$ cat config.mk
export PLATFORM = asap7
export DESIGN_NAME = canvas_write_scheduler
export DESIGN_NICKNAME = d
export VERILOG_FILES = /design/src/rtl/canvas_write_scheduler.sv
export SDC_FILE = /design/constraint.sdc
export NUM_CORES = 1
export LEC_CHECK = 0
export BUFFER_PORTS_ARGS = -buffer_cell BUFx2_ASAP7_75t_R
export CAP_MARGIN = 20
export CORE_AREA = 1 1 11.5 11.7
export CORNER = TC
export DETAILED_ROUTE_END_ITERATION = 8
export DIE_AREA = 0 0 12.5 12.7
export GPL_ROUTABILITY_DRIVEN = 0
export PLACE_DENSITY = 0.7
export REMOVE_ABC_BUFFERS = 1
export SLEW_MARGIN = 20
export SYNTH_ARGS = -nofsm -noshare
export SYNTH_HDL_FRONTEND = slang
export SYNTH_SLANG_ARGS = --single-unit
$ cat constraint.sdc
# times in ps, capacitances in fF
create_clock -name clk -period 690 [get_ports clk]
set_input_delay 103.5 -clock clk [delete_from_list [all_inputs] [get_ports clk]]
set_output_delay 103.5 -clock clk [all_outputs]
set_load 10 [all_outputs]
$ cat src/rtl/canvas_write_scheduler.sv
`default_nettype none
// ============================================================================
// Module      : canvas_write_scheduler
// Description : Arbitrates the shared canvas write path between the live
//               drawing tool (priority, never stalled) and a raster clear
//               engine that sweeps one layer or all four layers.
// Revision    : 1.0 - initial release
// ============================================================================
module canvas_write_scheduler #(
    parameter int WIDTH       = 640,
    parameter int HEIGHT      = 480,
    parameter int COLOR_WIDTH = 4,
    parameter int CLEAR_COLOR = 0
) (
    input  logic                       clk,
    input  logic                       reset,
    input  logic                       tool_valid,
    input  logic [$clog2(WIDTH)-1:0]   tool_x,
    input  logic [$clog2(HEIGHT)-1:0]  tool_y,
    input  logic [COLOR_WIDTH-1:0]     tool_color,
    input  logic [2:0]                 tool_layer,
    input  logic [3:0]                 layer_visible,
    input  logic                       clear_req,
    input  logic [2:0]                 clear_layer,
    input  logic                       clear_all,
    output logic [3:0]                 write_en,
    output logic [$clog2(WIDTH)-1:0]   write_x,
    output logic [$clog2(HEIGHT)-1:0]  write_y,
    output logic [COLOR_WIDTH-1:0]     write_color,
    output logic                       busy,
    output logic                       clear_done,
    output logic                       tool_dropped
);

    localparam int c_X_W = $clog2(WIDTH);
    localparam int c_Y_W = $clog2(HEIGHT);

    localparam logic [c_X_W-1:0]       c_X_LAST    = c_X_W'(WIDTH - 1);
    localparam logic [c_Y_W-1:0]       c_Y_LAST    = c_Y_W'(HEIGHT - 1);
    localparam logic [c_X_W-1:0]       c_X_ONE     = c_X_W'(1);
    localparam logic [c_Y_W-1:0]       c_Y_ONE     = c_Y_W'(1);
    localparam logic [COLOR_WIDTH-1:0] c_CLR_COLOR = COLOR_WIDTH'(CLEAR_COLOR);

    typedef enum logic [1:0] {
        S_IDLE  = 2'd0,
        S_CLEAR = 2'd1,
        S_DONE  = 2'd2
    } state_t;

    // Layer number 1..4 to its write-enable bit; anything else selects nothing.
    function automatic logic [3:0] f_layer_onehot(input logic [2:0] layer);
        logic [3:0] v_mask;
        case (layer)
            3'd1:    v_mask = 4'b0001;
            3'd2:    v_mask = 4'b0010;
            3'd3:    v_mask = 4'b0100;
            3'd4:    v_mask = 4'b1000;
            default: v_mask = 4'b0000;
        endcase
        return v_mask;
    endfunction

    state_t                 r_state_q,        w_state_d;
    logic [c_X_W-1:0]       r_cx_q,           w_cx_d;
    logic [c_Y_W-1:0]       r_cy_q,           w_cy_d;
    logic [3:0]             r_clear_mask_q,   w_clear_mask_d;
    logic [3:0]             r_write_en_q,     w_write_en_d;
    logic [c_X_W-1:0]       r_write_x_q,      w_write_x_d;
    logic [c_Y_W-1:0]       r_write_y_q,      w_write_y_d;
    logic [COLOR_WIDTH-1:0] r_write_color_q,  w_write_color_d;
    logic                   r_busy_q,         w_busy_d;
    logic                   r_clear_done_q,   w_clear_done_d;
    logic                   r_tool_dropped_q, w_tool_dropped_d;

    logic [3:0] w_active_clear_mask;
    logic [3:0] w_tool_mask;
    logic       w_tool_grant;
    logic [3:0] w_req_mask;

    // Layers under an active sweep are locked out of the tool so a fresh
    // stroke cannot be erased by a later pass of the clear engine.
    assign w_active_clear_mask = (r_state_q == S_CLEAR) ? r_clear_mask_q : 4'b0000;
    assign w_tool_mask         = f_layer_onehot(tool_layer) & layer_visible & ~w_active_clear_mask;
    assign w_tool_grant        = tool_valid && (w_tool_mask != 4'b0000);
    assign w_req_mask          = clear_all ? 4'b1111 : f_layer_onehot(clear_layer);

    always_comb begin
        w_state_d        = r_state_q;
        w_cx_d           = r_cx_q;
        w_cy_d           = r_cy_q;
        w_clear_mask_d   = r_clear_mask_q;
        w_write_en_d     = 4'b0000;
        w_write_x_d      = '0;
        w_write_y_d      = '0;
        w_write_color_d  = '0;
        w_busy_d         = (r_state_q == S_CLEAR);
        w_clear_done_d   = (r_state_q == S_DONE);
        w_tool_dropped_d = tool_valid && !w_tool_grant;

        if (w_tool_grant) begin
            w_write_en_d    = w_tool_mask;
            w_write_x_d     = tool_x;
            w_write_y_d     = tool_y;
            w_write_color_d = tool_color;
        end

        case (r_state_q)
            S_IDLE: begin
                if (clear_req && (w_req_mask != 4'b0000)) begin
                    w_state_d      = S_CLEAR;
                    w_cx_d         = '0;
                    w_cy_d         = '0;
                    w_clear_mask_d = w_req_mask;
                end
            end

            S_CLEAR: begin
                // The sweep only uses slots the tool did not win; a granted
                // tool write holds the raster position for one cycle.
                if (!w_tool_grant) begin
                    w_write_en_d    = r_clear_mask_q;
                    w_write_x_d     = r_cx_q;
                    w_write_y_d     = r_cy_q;
                    w_write_color_d = c_CLR_COLOR;
                    if (r_cx_q == c_X_LAST) begin
                        w_cx_d = '0;
                        if (r_cy_q == c_Y_LAST) begin
                            w_cy_d    = '0;
                            w_state_d = S_DONE;
                        end else begin
                            w_cy_d = r_cy_q + c_Y_ONE;
                        end
                    end else begin
                        w_cx_d = r_cx_q + c_X_ONE;
                    end
                end
            end

            S_DONE: begin
                w_state_d      = S_IDLE;
                w_clear_mask_d = 4'b0000;
            end

            default: begin
                w_state_d      = S_IDLE;
                w_clear_mask_d = 4'b0000;
            end
        endcase
    end

    always_ff @(posedge clk) begin
        if (reset) begin
            r_state_q        <= S_IDLE;
            r_cx_q           <= '0;
            r_cy_q           <= '0;
            r_clear_mask_q   <= 4'b0000;
            r_write_en_q     <= 4'b0000;
            r_write_x_q      <= '0;
            r_write_y_q      <= '0;
            r_write_color_q  <= '0;
            r_busy_q         <= 1'b0;
            r_clear_done_q   <= 1'b0;
            r_tool_dropped_q <= 1'b0;
        end else begin
            r_state_q        <= w_state_d;
            r_cx_q           <= w_cx_d;
            r_cy_q           <= w_cy_d;
            r_clear_mask_q   <= w_clear_mask_d;
            r_write_en_q     <= w_write_en_d;
            r_write_x_q      <= w_write_x_d;
            r_write_y_q      <= w_write_y_d;
            r_write_color_q  <= w_write_color_d;
            r_busy_q         <= w_busy_d;
            r_clear_done_q   <= w_clear_done_d;
            r_tool_dropped_q <= w_tool_dropped_d;
        end
    end

    assign write_en     = r_write_en_q;
    assign write_x      = r_write_x_q;
    assign write_y      = r_write_y_q;
    assign write_color  = r_write_color_q;
    assign busy         = r_busy_q;
    assign clear_done   = r_clear_done_q;
    assign tool_dropped = r_tool_dropped_q;

endmodule
`default_nettype wire

==> metrics, run 1 <==
Area Overhead vs Synth 15.0%; CTS Hold Bufs 0; setup TNS 0 ps; layout cell share with drive strength beyond 1 0.273; placed insts just under 500; Syn Inst Count 358; chip width 12.5 um; Final ANT Viol Nets 0; Core ar. 110 um2; fin nets 451; Clock Tree Buf Depth 2; DR iter-0 viols 97; critical path data arrival time 438 ps; Initial Util 0.388; # rows 39; Worst-path clk slew 46 ps; final hold violation count 0; area occupied by registers 16.0 um2; FF+latch count, synth between 50 and 60; commonest non-fill, non-tap cell in the layout BUFx2; area of the multi-input gates 22.2 um2; post-synth cell types 30; post-synthesis sequential area ratio 0.377; crit path time final 394 ps; CTS buffer count 5; dpl ws about 240 ps; Fmax achieved 2540 MHz; Clk Latency, worst-skew pair 60 ps; DIE HEIGHT 12.7 um; Cell Area, Synth 42.5 um2; Ant. Diodes 0; PwrDens roughly 4000 mW/mm2; Worst Skew 5.46 ps; total congestion overflow 0; period utilization 0.571; pin count of the biggest net entering global routing between 50 and 60; via density per instance 6.37; # resized after CTS 0; fillers 573; RSZ-0062 raised after global routing no; Pre-Repair DR Iteration Count 3; Port Buffers 67; WS Path Type reg2reg; Max-Cap Viols 0; Vias 3133; WL/cell 1.60 um; number of post-CTS setup repair buffers 0; GRT Util Overall 0.0606; hold slack 55.3 ps; Worst-Margin Slew 241 ps; Synth Area per Inst 0.119 um2; fin cells 492; most frequent cells in the layout BUFx2 (73), INVx1 (61), DFFHQNx1 (55), OR3x1 (39), NAND2x1 (35); crit start category register; Worst setup EP type register; Worst VDD drop 1410 uV; Final Setup Violations 0; die area 159 um2; Critical Path RT 734 ps; global-route wire length before repair 1290 um; worst setup margin roughly 300 ps; clock root buffer BUFx2; total routed wirelength between 700 and 800 um; CTS sink count 55; headroom to the max-slew limit 0.247; Ys Warns 1; min-delay worst type in2reg; Detailed Place HPWL 570 um; final core utilization 0.446; H-tree Lvls 2; TritonCTS clock tree built; Leakage 41.2 nW; DRC violations left 0; Worst Path Max Fanout 53; vias in the first global route 2999; status complete, no violations; # IOs 68; Slew Viols, Final 0
synthesized netlist by cell type, drive strengths merged:
library cell / instances / area share
AO221: 1 / 0.0034
AND3: 15 / 0.034
DFFHQN: 55 / 0.38
OAI21: 5 / 0.014
AO31: 1 / 0.0055
AOI21: 27 / 0.074
OR5: 1 / 0.0027
OA21: 10 / 0.024
OA211: 5 / 0.014
AO22: 3 / 0.0093
AND2: 13 / 0.027
OA31: 2 / 0.010
INV: 61 / 0.063
BUF: 21 / 0.038
OR3: 39 / 0.080
OR4: 10 / 0.024
AND4: 5 / 0.012
OR2: 2 / 0.0041
NOR2: 14 / 0.029
AO32: 9 / 0.025
NOR3: 3 / 0.011
AO21: 17 / 0.035
AOI22: 2 / 0.0069
AND5: 2 / 0.0055
NAND2: 35 / 0.072
path summary, 6_finish.rpt:
kind                      start             end  slack, ps  cells after the start
setup / recovery   r_state_q[1]       r_cx_q[5]        296                      6
hold / removal    tool_color[2]  write_color[2]         55                      2
setup reg to reg   r_state_q[1]       r_cx_q[5]        296                      6
hold reg to reg       r_cy_q[3]      write_y[3]         66                      2
logic make-up (layout without fill, tap and decap cells):
| family | after synthesis | after routing | share of synthesized area |
|---|---|---|---|
| simple gates | 139 | 139 | 0.301 |
| compound gates | 82 | 82 | 0.221 |
| buf+inv | 82 | 138 | 0.101 |
| flops | 55 | 55 | 0.377 |
worst max-delay path, cell delays in order, from the launching register on:
cell      delay [ps]
DFFHQNx1          87
INVx1             28
OA211x2           36
AO22x1            32
OA31x2            91
OR4x1             63
AOI21x1           14
final cells by class:
type	instances	share of cell area
Multi-Input combinational cell	221	0.454
Timing Repair Buffer	69	0.103
Sequential cell	55	0.328
Clock buffer	8	0.0137
Tap cell	78	0.0465
Inverter	61	0.0545
per-layer routing:
| metal | up-vias | global-route usage | wire length (um) |
|---|---|---|---|
| M7 | - | 0 | 0 |
| M6 | 0 | 0 | 0 |
| M5 | 0 | 0.0232 | 39 |
| M4 | 46 | 0.0223 | 65 |
| M3 | 168 | 0.120 | 380 |
| M2 | 1607 | 0.131 | 301 |
| M1 | 1312 | - | - |
state kept, by name, summed over array words and instances (netlist names), 2 cells and up:
name,cells
r_state_q,2
r_clear_mask_q,4
write_y,9
write_color,4
write_x,10
write_en,4
r_cy_q,9
r_cx_q,10
through the flow:
stage,total power [mW],instance area [um2]
2_1_floorplan,0.146,40.9
3_3_place_gp,0.159,48.2
3_5_place_dp,0.159,48.2
4_1_cts,0.199,48.9
5_1_grt,0.204,48.9
6_report,0.198,48.9
power by group:
part           internal (mW)  switching (mW)
clock network         0.0141          0.0289
logic                 0.0186          0.0336
registers             0.0990         0.00349
No activity file was read; power rests on OpenSTA's default activity.
==> run 2, diff against run 1 <==
==> constraint.sdc (replaced) <==
# times in ps, capacitances in fF
create_clock -name clk -period 370 [get_ports clk]
set_input_delay 55.5 -clock clk [delete_from_list [all_inputs] [get_ports clk]]
set_output_delay 55.5 -clock clk [all_outputs]
set_load 10 [all_outputs]
==> metrics, run 2 (synthesized netlist as in run 1, its figures left out) <==
status complete, no violations; Final Setup Violations 0 (unchanged); CP Buf/Inv Count 1 (unchanged); critical path data arrival time 392 ps (-46 ps); Clk Latency, worst-skew pair 61 ps (about the same); Fmax achieved 3050 MHz (+20%); Final ANT Viol Nets 0 (unchanged); Core ar. 110 um2 (unchanged); die area 159 um2 (unchanged); setup TNS 0 ps (unchanged); WL/cell 1.58 um (-1.2%); total routed wirelength 793 um (+0.76%); DP Area 49.2 um2 (+1.9%); CTS buffer count 5 (unchanged); DIE HEIGHT 12.7 um (unchanged); Slew Viols, Final 0 (unchanged); final hold violation count 0 (unchanged); CP peak stage delay 72 ps (-20 ps); Initial Util 0.388 (unchanged); layout cell share with drive strength beyond 1 0.290 (+0.0171); dpl ws 36.7 ps (-205 ps); commonest non-fill, non-tap cell in the layout BUFx2; Max-Cap Viols 0 (unchanged); TritonCTS clock tree built; most frequent cells in the layout BUFx2 (72), INVx1 (61), DFFHQNx1 (55), OR3x1 (39), NAND2x1 (35); Detailed Place HPWL 596 um (+4.5%); headroom to the max-slew limit 0.699 (+0.453); crit-path leading delay family simple AND/OR/NAND/NOR gates; placed insts 494 (+2.1%); Pre-Repair DR Iteration Count 4 (+1); Port Buffers 67 (unchanged); Tot Pwr 0.380 mW (+92%); chip width 12.5 um (unchanged); Cell Chain, Critical Path OR4x1 -> OR4x2 -> OAI21x1 -> BUFx3 -> OAI21x1 -> OA21x2 -> OA21x2; Critical Path RT 434 ps (-300 ps); clock root buffer BUFx2; via density per instance 6.34 (-0.40%); Worst setup EP type register; Finished Cell Area 49.9 um2 (+2.1%); slowest stage cell, crit path DFFHQNx1; number of post-CTS setup repair buffers 0 (unchanged); fin nets 461 (+2.2%); Worst-Margin Slew 96.3 ps (-145 ps); DR iter-0 viols 74 (-24%); H-tree Lvls 2 (unchanged); final core utilization 0.455 (+0.00930); DRC violations left 0 (unchanged); total congestion overflow 0 (unchanged); PwrDens 7620 mW/mm2 (+88%); Vias 3184 (+1.6%); hold slack 4.61 ps (-50.7 ps); crit start category register; pin count of the biggest net entering global routing 33 (-39%); Worst Path Max Fanout 9 (-83%); Clock Tree Buf Depth 2 (unchanged); RSZ-0062 raised after global routing no; # rows 39 (unchanged); Worst Skew 7.19 ps (+1.73 ps); vias in the first global route 2955 (-1.5%); WS Path Type reg2reg; GRT Util Overall 0.0618 (+0.00112); fin cells 502 (+2.0%); min-delay worst type in2reg; # resized after CTS 0 (unchanged); Leakage 43.1 nW (+4.6%); global-route wire length before repair 1300 um (+0.86%); CTS sink count 55 (unchanged); Area Overhead vs Synth 17.4%; Ant. Diodes 0 (unchanged); # IOs 68 (unchanged); crit path time final 328 ps (-65.6 ps); Worst VDD drop 2400 uV (+71%); CTS Hold Bufs 0 (unchanged); worst setup margin 41.6 ps (-254 ps); period utilization 0.888 (+0.317); Worst-path clk slew 51 ps (+4 ps)
run 2: cell types whose count changed in the layout (fill, tap and decap cells not counted):
cell,previous run,this run
INVx3,0,1
BUFx4f,2,1
BUFx6f,0,1
BUFx3,2,11
BUFx2,73,72
BUFx10,0,1
run 2: routing by layer:
layer,up-vias,share of wire,track usage,wire length (um)
M1,1332,-,-,-
M7,-,0,0,0
M2,1656,0.38,0.136,298
M5,0,0.049,0.0229,39
M3,150,0.48,0.122,384
M4,46,0.090,0.0223,71
M6,0,0,0,0
run 2: final timing paths:
path / from / endpoint / slack [ps] / cells past startpoint
max reg2reg: r_cx_q[3] / r_cy_q[6] / 42 / 7
max: r_cx_q[3] / r_cy_q[6] / 42 / 7
min reg2reg: r_cy_q[3] / write_y[3] / 69 / 2
min: tool_color[3] / write_color[3] / 5 / 2
run 2: cell type report:
type,instances,area (um2)
clock buffers,7,0.685
clock inverters,1,0.0729
fillers,566,59.8
inverters,61,2.67
multi-input cells,221,22.2
flip-flops and latches,55,16.0
well taps,78,2.27
repair buffers,79,5.99
run 2: report_power, final:
part	internal (mW)	switching, mW
combinational	0.0377	0.0649
sequential	0.185	0.00524
clock	0.0313	0.0567
run 2: worst register-to-register path, stage delays in order (launching register included):
cell      delay [ps]
DFFHQNx1          72
OR4x1             55
OR4x2             62
OAI21x1           47
BUFx3             36
OAI21x1           12
OA21x2            25
OA21x2            23
==> run 3, diff against run 2 <==
--- a/config.mk
+++ b/config.mk
@@ -7,12 +7,15 @@
 export LEC_CHECK = 0
 export BUFFER_PORTS_ARGS = -buffer_cell BUFx2_ASAP7_75t_R
 export CAP_MARGIN = 20
-export CORE_AREA = 1 1 11.5 11.7
+export CELL_PAD_IN_SITES_DETAIL_PLACEMENT = 1
+export CELL_PAD_IN_SITES_GLOBAL_PLACEMENT = 1
+export CORE_AREA = 1 1 14.5 9.3
 export CORNER = TC
+export CTS_CLUSTER_DIAMETER = 25
 export DETAILED_ROUTE_END_ITERATION = 8
-export DIE_AREA = 0 0 12.5 12.7
+export DIE_AREA = 0 0 15.5 10.3
 export GPL_ROUTABILITY_DRIVEN = 0
-export PLACE_DENSITY = 0.7
+export PLACE_DENSITY = 0.85
 export REMOVE_ABC_BUFFERS = 1
 export SLEW_MARGIN = 20
 export SYNTH_ARGS = -nofsm -noshare
==> metrics, run 3 (synthesized netlist as in run 1, its figures left out) <==
status complete, no violations; Port Buffers 67 (unchanged); Max-Cap Viols 0 (unchanged); CP peak stage delay 67 ps (-5 ps); fin nets 458 (-0.65%); Detailed Place HPWL 677 um (+14%); Slew Viols, Final 0 (unchanged); Core ar. 109 um2 (-0.76%); headroom to the max-slew limit 0.642 (-0.0567); critical path data arrival time 383 ps (-9 ps); PwrDens 7650 mW/mm2 (+0.44%); vias in the first global route 3302 (+12%); TritonCTS clock tree built; via density per instance 6.85 (+8.1%); Clk Latency, worst-skew pair 59 ps (-2 ps); period utilization 0.904 (+0.0162); Worst Path Max Fanout 11 (+2); WS Path Type reg2reg; Worst Skew 3.80 ps (-3.39 ps); Initial Util 0.391 (+0.00296); CTS Hold Bufs 0 (unchanged); WL/cell 1.87 um (+18%); # IOs 68 (unchanged); Worst-Margin Slew 114 ps (+18.1 ps); Fmax achieved 2990 MHz (-1.8%); Vias 3290 (+3.3%); commonest non-fill, non-tap cell in the layout BUFx2; global-route wire length before repair 1490 um (+15%); Worst-path clk slew 29 ps (-22 ps); Worst VDD drop 1870 uV (-22%); final core utilization 0.451 (-0.00362); DIE HEIGHT 10.3 um (-19%); crit-path leading delay family simple AND/OR/NAND/NOR gates; H-tree Lvls 2 (unchanged); pin count of the biggest net entering global routing 38 (+15%); crit start category register; # resized after CTS 0 (unchanged); DRC violations left 0 (unchanged); chip width 15.5 um (+24%); Pre-Repair DR Iteration Count 4 (unchanged); total congestion overflow 0 (unchanged); DR WL M4 62 um (-13%); min-delay worst type in2reg; Worst setup EP type register; Clock Tree Buf Depth 2 (unchanged); RSZ-0062 raised after global routing no; Final Setup Violations 0 (unchanged); Final ANT Viol Nets 0 (unchanged); layout cell share with drive strength beyond 1 0.283 (-0.00676); clock root buffer BUFx4; CTS sink count 55 (unchanged); M3 WL 415 um (+8.1%); total routed wirelength 897 um (+13%); Tot Pwr 0.376 mW (-1.1%); final hold violation count 0 (unchanged); GRT Util Overall 0.0693 (+0.00753); hold slack 11.8 ps (+7.17 ps); CP Buf/Inv Count 0 (-1); Cell Chain, Critical Path OR4x1 -> OR4x2 -> OAI21x1 -> AND4x1 -> AO32x1 -> AO21x1; DR iter-0 viols 66 (-11%); # rows 30 (-23%); most frequent cells in the layout BUFx2 (68), INVx1 (61), DFFHQNx1 (55), OR3x1 (39), NAND2x1 (35); number of post-CTS setup repair buffers 0 (unchanged); slowest stage cell, crit path DFFHQNx1; Critical Path RT 418 ps (-15 ps); wire length on M2 383 um (+29%); CTS buffer count 5 (unchanged); crit path time final 334 ps (+6.00 ps); Leakage 42.9 nW (-0.66%); die area 160 um2 (+0.57%); Ant. Diodes 0 (unchanged); Area Overhead vs Synth 15.6%
run 3: cell types whose count changed in the layout (fill, tap and decap cells not counted), sizes merged:
| cell | before | now |
|---|---|---|
| BUF | 86 | 82 |
run 3: final timing paths:
path / startpoint / endpoint / slack (ps) / cells after the start
setup / recovery: r_cx_q[3] / r_cy_q[4] / 36 / 6
hold / removal: tool_color[3] / write_color[3] / 12 / 2
setup reg to reg: r_cx_q[3] / r_cy_q[4] / 36 / 6
hold reg to reg: r_cy_q[3] / write_y[3] / 68 / 2
run 3: cell type report:
cell class	instances	area, um2
Fill cell	747	59.7
Tap cell	60	1.75
Timing Repair Buffer	76	5.85
Sequential cell	55	16.0
Inverter	61	2.67
Multi-Input combinational cell	221	22.2
Clock inverter	1	0.0729
Clock buffer	6	0.583
run 3: worst reg2reg max path: cells and delay by family, from the launching register on:
kind	cells	stage delay (ps)
AND/OR/NAND/NOR	3	159
flip-flops	1	67
AO/OA/AOI/OAI	3	98
run 3: stage by stage:
| step | setup TNS [ps] | setup WS [ps] | instances | instance area [um2] |
|---|---|---|---|---|
| detailed placement | 0 | 27.8 | 473 | 48.5 |
| CTS | 0 | 37.7 | 480 | 49.2 |
| finish | 0 | 35.6 | 480 | 49.2 |
| global placement | 0 | 40.1 | 473 | 48.5 |
| floorplan | -1119 | -63.4 | 337 | 40.9 |
| global route | 0 | 25.5 | 480 | 49.2 |
run 3: power breakdown:
group / switching, mW / internal [mW]
registers: 0.00533 / 0.185
logic: 0.0658 / 0.0367
clock network: 0.0545 / 0.0286
total: 0.126 / 0.250
run 3: routing by layer:
metal | global-route usage | vias up | share of wire
M1 | - | 1325 | -
M2 | 0.163 | 1764 | 0.43
M3 | 0.130 | 155 | 0.46
M4 | 0.0232 | 46 | 0.069
M5 | 0.0211 | 0 | 0.039
M6 | 0 | 0 | 0
M7 | 0 | - | 0
